==> config.mk <==
export PLATFORM = ihp-sg13g2
export DESIGN_NAME = day1_calorie_max
export DESIGN_NICKNAME = d
export VERILOG_FILES = /design/src/rtl/day1_calorie_max.sv
export SDC_FILE = /design/constraint.sdc
export NUM_CORES = 1
export LEC_CHECK = 0
export ABC_AREA = 1
export BUFFER_PORTS_ARGS = -buffer_cell sg13g2_buf_1
export CAP_MARGIN = 20
export CORE_ASPECT_RATIO = 1.4
export CORE_UTILIZATION = 55
export CTS_CLUSTER_SIZE = 7
export DETAILED_ROUTE_END_ITERATION = 10
export PLACE_DENSITY_LB_ADDON = 0.08
export SETUP_SLACK_MARGIN = 0.5
export SYNTH_ARGS = -nofsm -noshare
export SYNTH_HDL_FRONTEND = slang
export SYNTH_SLANG_ARGS = --single-unit
==> constraint.sdc <==
create_clock -name clk -period 2.5 [get_ports clk]
set_input_delay 0.375 -clock clk [delete_from_list [all_inputs] [get_ports clk]]
set_output_delay 0.375 -clock clk [all_outputs]
set_load 0.005 [all_outputs]
==> src/rtl/day1_calorie_max.sv <==
`default_nettype none
// ============================================================================
//  Module   : day1_calorie_max
//  Purpose  : Streaming maximum-group-sum tracker. Consumes one 16-bit unsigned
//             value per rising edge of next_val. A zero value closes the open
//             group. The largest closed-group sum and the 1-based index of the
//             group that produced it are kept in output registers.
//  Ports    :
//    clk                in   1   system clock, rising-edge active
//    rst_n              in   1   asynchronous active-low reset
//    par_input          in  16   value to consume (0 = group terminator)
//    next_val           in   1   consume strobe, only its rising edge counts
//    highest_val_index  out  8   index of the group holding the maximum sum
//    highest_val_sum    out 16   largest closed-group sum
//  Revision : 1.0  initial release
// ============================================================================
module day1_calorie_max (
  input  logic        clk,
  input  logic        rst_n,
  input  logic [15:0] par_input,
  input  logic        next_val,
  output logic [7:0]  highest_val_index,
  output logic [15:0] highest_val_sum
);

  localparam logic [15:0] c_SUM_MAX  = 16'hFFFF;
  localparam logic [7:0]  c_IDX_MAX  = 8'd255;
  localparam logic [7:0]  c_IDX_INIT = 8'd1;

  logic        next_val_q;
  logic [15:0] run_sum_q, run_sum_d;
  logic [7:0]  grp_idx_q, grp_idx_d;
  logic [15:0] hi_sum_q,  hi_sum_d;
  logic [7:0]  hi_idx_q,  hi_idx_d;

  logic        w_stb;
  logic [16:0] w_sum_ext;

  // Edge detect: a held next_val yields a single strobe. next_val_q resets
  // to 0, so next_val already high at reset release counts as an edge.
  assign w_stb     = next_val & ~next_val_q;
  // One extra bit catches overflow so the running sum can clamp.
  assign w_sum_ext = {1'b0, run_sum_q} + {1'b0, par_input};

  always_comb begin
    run_sum_d = run_sum_q;
    grp_idx_d = grp_idx_q;
    hi_sum_d  = hi_sum_q;
    hi_idx_d  = hi_idx_q;
    if (w_stb) begin
      if (par_input != 16'd0) begin
        run_sum_d = w_sum_ext[16] ? c_SUM_MAX : w_sum_ext[15:0];
      end else begin
        // Strictly greater: a tie keeps the earlier group, and an empty
        // group (sum 0) can never displace anything.
        if (run_sum_q > hi_sum_q) begin
          hi_sum_d = run_sum_q;
          hi_idx_d = grp_idx_q;
        end
        run_sum_d = 16'd0;
        grp_idx_d = (grp_idx_q == c_IDX_MAX) ? grp_idx_q : grp_idx_q + 8'd1;
      end
    end
  end

  always_ff @(posedge clk or negedge rst_n) begin
    if (!rst_n) begin
      next_val_q <= 1'b0;
      run_sum_q  <= 16'd0;
      grp_idx_q  <= c_IDX_INIT;
      hi_sum_q   <= 16'd0;
      hi_idx_q   <= 8'd0;
    end else begin
      next_val_q <= next_val;
      run_sum_q  <= run_sum_d;
      grp_idx_q  <= grp_idx_d;
      hi_sum_q   <= hi_sum_d;
      hi_idx_q   <= hi_idx_d;
    end
  end

  assign highest_val_sum   = hi_sum_q;
  assign highest_val_index = hi_idx_q;

endmodule
`default_nettype wire

==> results.toml <==
[timing]
relSlewSlack = 0.874
max_freq_mhz = 537
finalCriticalPeriod_ns = 1.86
drv_slew = 0
fin_crit_sh = 0.745
rsz0062_at_grt = "no"
setup_violations = 0
timing.hold.ws_ns = 0.232
drv_fanout = 0
hold_viol = 0
skew_ns = 0.00764
tightestPinTransition_ns = 0.316
final.setup.tns_ns = 0

[grt]
metal2_usage = 0.208
gr-total-overflow = 0
grt_use_metal3 = 0.107
antenna_found_initial = 0
grt_use_total = 0.0765
grt-busiest-layer = "Metal2"
grt_max_degree = 9
grt_pass1_wl_um = 15900
first_global_vias = 2581
metal4_usage = 0.00176

[detailed_routing]
drtIter0Drc = 154
wl_per_cell_um = 19.8
avgViaCountPerCell = 5.41
first_pass_iters = 4
num_vias = 2675
postRouteAntennaNets = 0
routed_wl_um = 9760
drc = 0

[die]
rows = 30
core_area_um2 = 9530
dieWidth_um = 120
initial_core_util = 0.578
die_y_um = 153
boundaryPins = 43
die_area_um2 = 18300
tap_cells = 0

[final_layout]
num-nets-final = 508
syn2layout_area_growth_pct = 11.7
diodes = 0
drive_above_1_share = 0.117

[logic_synthesis]
yosysTopAreaCell = "dfrbpq_1"
synth.avg_cell_area_um2 = 13.4
synth_nets = 430
synth_warnings = 1
syn_inst = 411
synth_cell_type_count = 24
synth_top_cell_area_share = 0.436
ys_seq_area_frac = 0.436
synth_area_um2 = 5500
ys_ff_latch = 49
synthTopCellsByArea = "dfrbpq_1 (44%), nand2_1 (15%), nand2_2 (7.9%)"
ys.flop_type = "dfrbpq_1"

[placement]
io_buffers = 42
place_congestion = 0.473
dp_hpwl_um = 7980

[power]
p_sw_mw = 0.534
pwr-share-comb = 0.256
switching_share = 0.264
ir_drop_v = 0.00540
clock_power_share = 0.154
intPower_mw = 1.49
cellPowerDensity_nw_per_um2 = 329
seqPwrFrac = 0.590
p_leak_nw = 232

[worst_setup_path]
crit_path_max_fanout = 8
path_class = "in -> reg"
crit_required_ns = 2.62
cp-start-kind = "input port"
cp.arrival_ns = 1.99
end_kind = "flip-flop"

[clock_network]
cts_tree = "done"
cts_buffer_depth = 2
htree_levels = 3
clk_pin_slew_worst_paths_ns = 0.05
cts_buffers = 9
cts.sinks = 49
cts_hold_buf = 0
clock_latency_ns = 0.24
cts-root-buf = "buf_4"

[run_status]
status = "finished, final reports clean"

[worst_hold_path]
hold_class = "in -> reg"

[job]
max_cap_viol_count = 0
==> what timing repair did <==
| action | in CTS | in global routing |
|---|---|---|
| gates cloned | 0 | 0 |
| setup buffers | 0 | 15 |
| resized for setup | 1 | 7 |
| setup endpoints to repair | 8 | 31 |
| pin swaps | 0 | 3 |
==> state kept, by name, indices dropped and copies added, names as in the netlist <==
signal / count
highest_val_sum: 16
highest_val_index: 8
next_val_q: 1
run_sum_q: 16
grp_idx_q: 8
==> worst max-delay path, stage by stage <==
cell and delay [ns]:
buf_1 0.10, nand2_2 0.08, o21ai_1 0.13, nand2_1 0.09, nand2_2 0.05, nand2_2 0.05
nand2_2 0.04, nand2_2 0.05, nand2_2 0.04, nand3_1 0.10, nand2_2 0.05, nand3_1 0.10
nand2_2 0.05, nand3_1 0.11, nand2_2 0.05, nand3_1 0.11, nand2_2 0.06, a21oi_2 0.08
buf_4 0.13, nand2_2 0.04, nand2_2 0.05, nand2_2 0.04
==> synth_stat cells, drive strengths merged, types with 2 or more instances <==
library cell,number
a21oi,12
a22oi,7
and2,4
buf,7
dfrbpq,49
inv,54
mux2,2
nand2,152
nand2b,20
nand3,10
nand3b,2
nand4,2
nor2,21
nor2b,4
nor3,4
nor4,6
o21ai,35
xnor2,12
xor2,6
==> worst paths after layout <==
kind	from	endpoint	slack, ns	cells after the start
min in group asynchronous	rst_n	run_sum_q[5]	0.38	1
max in group asynchronous	rst_n	highest_val_index[2]	1.59	3
hold / removal	next_val	next_val_q	0.23	1
setup reg to reg	run_sum_q[0]	run_sum_q[2]	0.68	21
hold reg to reg	grp_idx_q[1]	grp_idx_q[1]	0.28	1
setup / recovery	par_input[0]	run_sum_q[2]	0.64	22
==> per-layer routing <==
| metal | up-vias | part of all wire | routed length, um |
|---|---|---|---|
| Metal5 | - | 0.00020 | 2 |
| Metal2 | 1140 | 0.59 | 5780 |
| Metal4 | 2 | 0.021 | 209 |
| Metal3 | 49 | 0.39 | 3770 |
| Metal1 | 1484 | - | - |
==> through the flow <==
step	utilization	power, mW	setup WS [ns]	instances	area [um^2]
2_1_floorplan	-	1.60	0.657	411	5500
3_3_place_gp	0.614	1.69	0.347	463	5840
3_5_place_dp	0.614	1.70	0.267	463	5840
4_1_cts	0.632	2.01	0.514	479	6020
5_1_grt	0.646	2.14	0.487	494	6150
6_report	0.646	2.02	0.638	494	6150
==> cells in the final DEF (no fill, tap or decap) <==
master / netlist / layout
nand2_1: 112 / 112
buf_1: 5 / 70
inv_1: 54 / 61
dfrbpq_1: 49 / 47
nand2_2: 40 / 40
o21ai_1: 35 / 35
nor2_1: 21 / 21
nand2b_1: 20 / 20
xnor2_1: 12 / 12
a21oi_1: 11 / 11
buf_4: 0 / 11
nand3_1: 10 / 10
a22oi_1: 7 / 7
xor2_1: 6 / 6
nor4_1: 6 / 6
and2_1: 4 / 4
nor2b_1: 4 / 4
nor3_1: 4 / 3
buf_2: 0 / 3
nand3b_1: 2 / 2
nand4_1: 2 / 2
mux2_1: 2 / 2
dfrbpq_2: 0 / 2
a21oi_2: 1 / 1
a21o_1: 1 / 1
nor3_2: 0 / 1
==> logic make-up after synthesis <==
kind of cell | synth area share
muxes | 0.00659
AOI/OAI and AO/OA | 0.0946
xor gates and xnor gates | 0.0475
and+or+nand+nor | 0.344
buffers and inverters | 0.0712
DFF | 0.436
==> power groups by stage <==
stage               registers [mW]  logic, mW  clock network, mW
finish                        1.19      0.518              0.311
global route                  1.20      0.586              0.348
CTS                           1.19      0.500              0.322
detailed placement            1.21      0.496                  0
global placement              1.21      0.484                  0
floorplan                     1.19      0.410                  0
==> cell type report <==
cell class,count,area [um^2]
timing repair buffer,75,564
inverter,54,294
fill,540,3370
clock inverter,7,38.1
multi-input combinational,300,2720
sequential,49,2400
clock buffer,9,131
No activity file was read; power rests on OpenSTA's default activity.
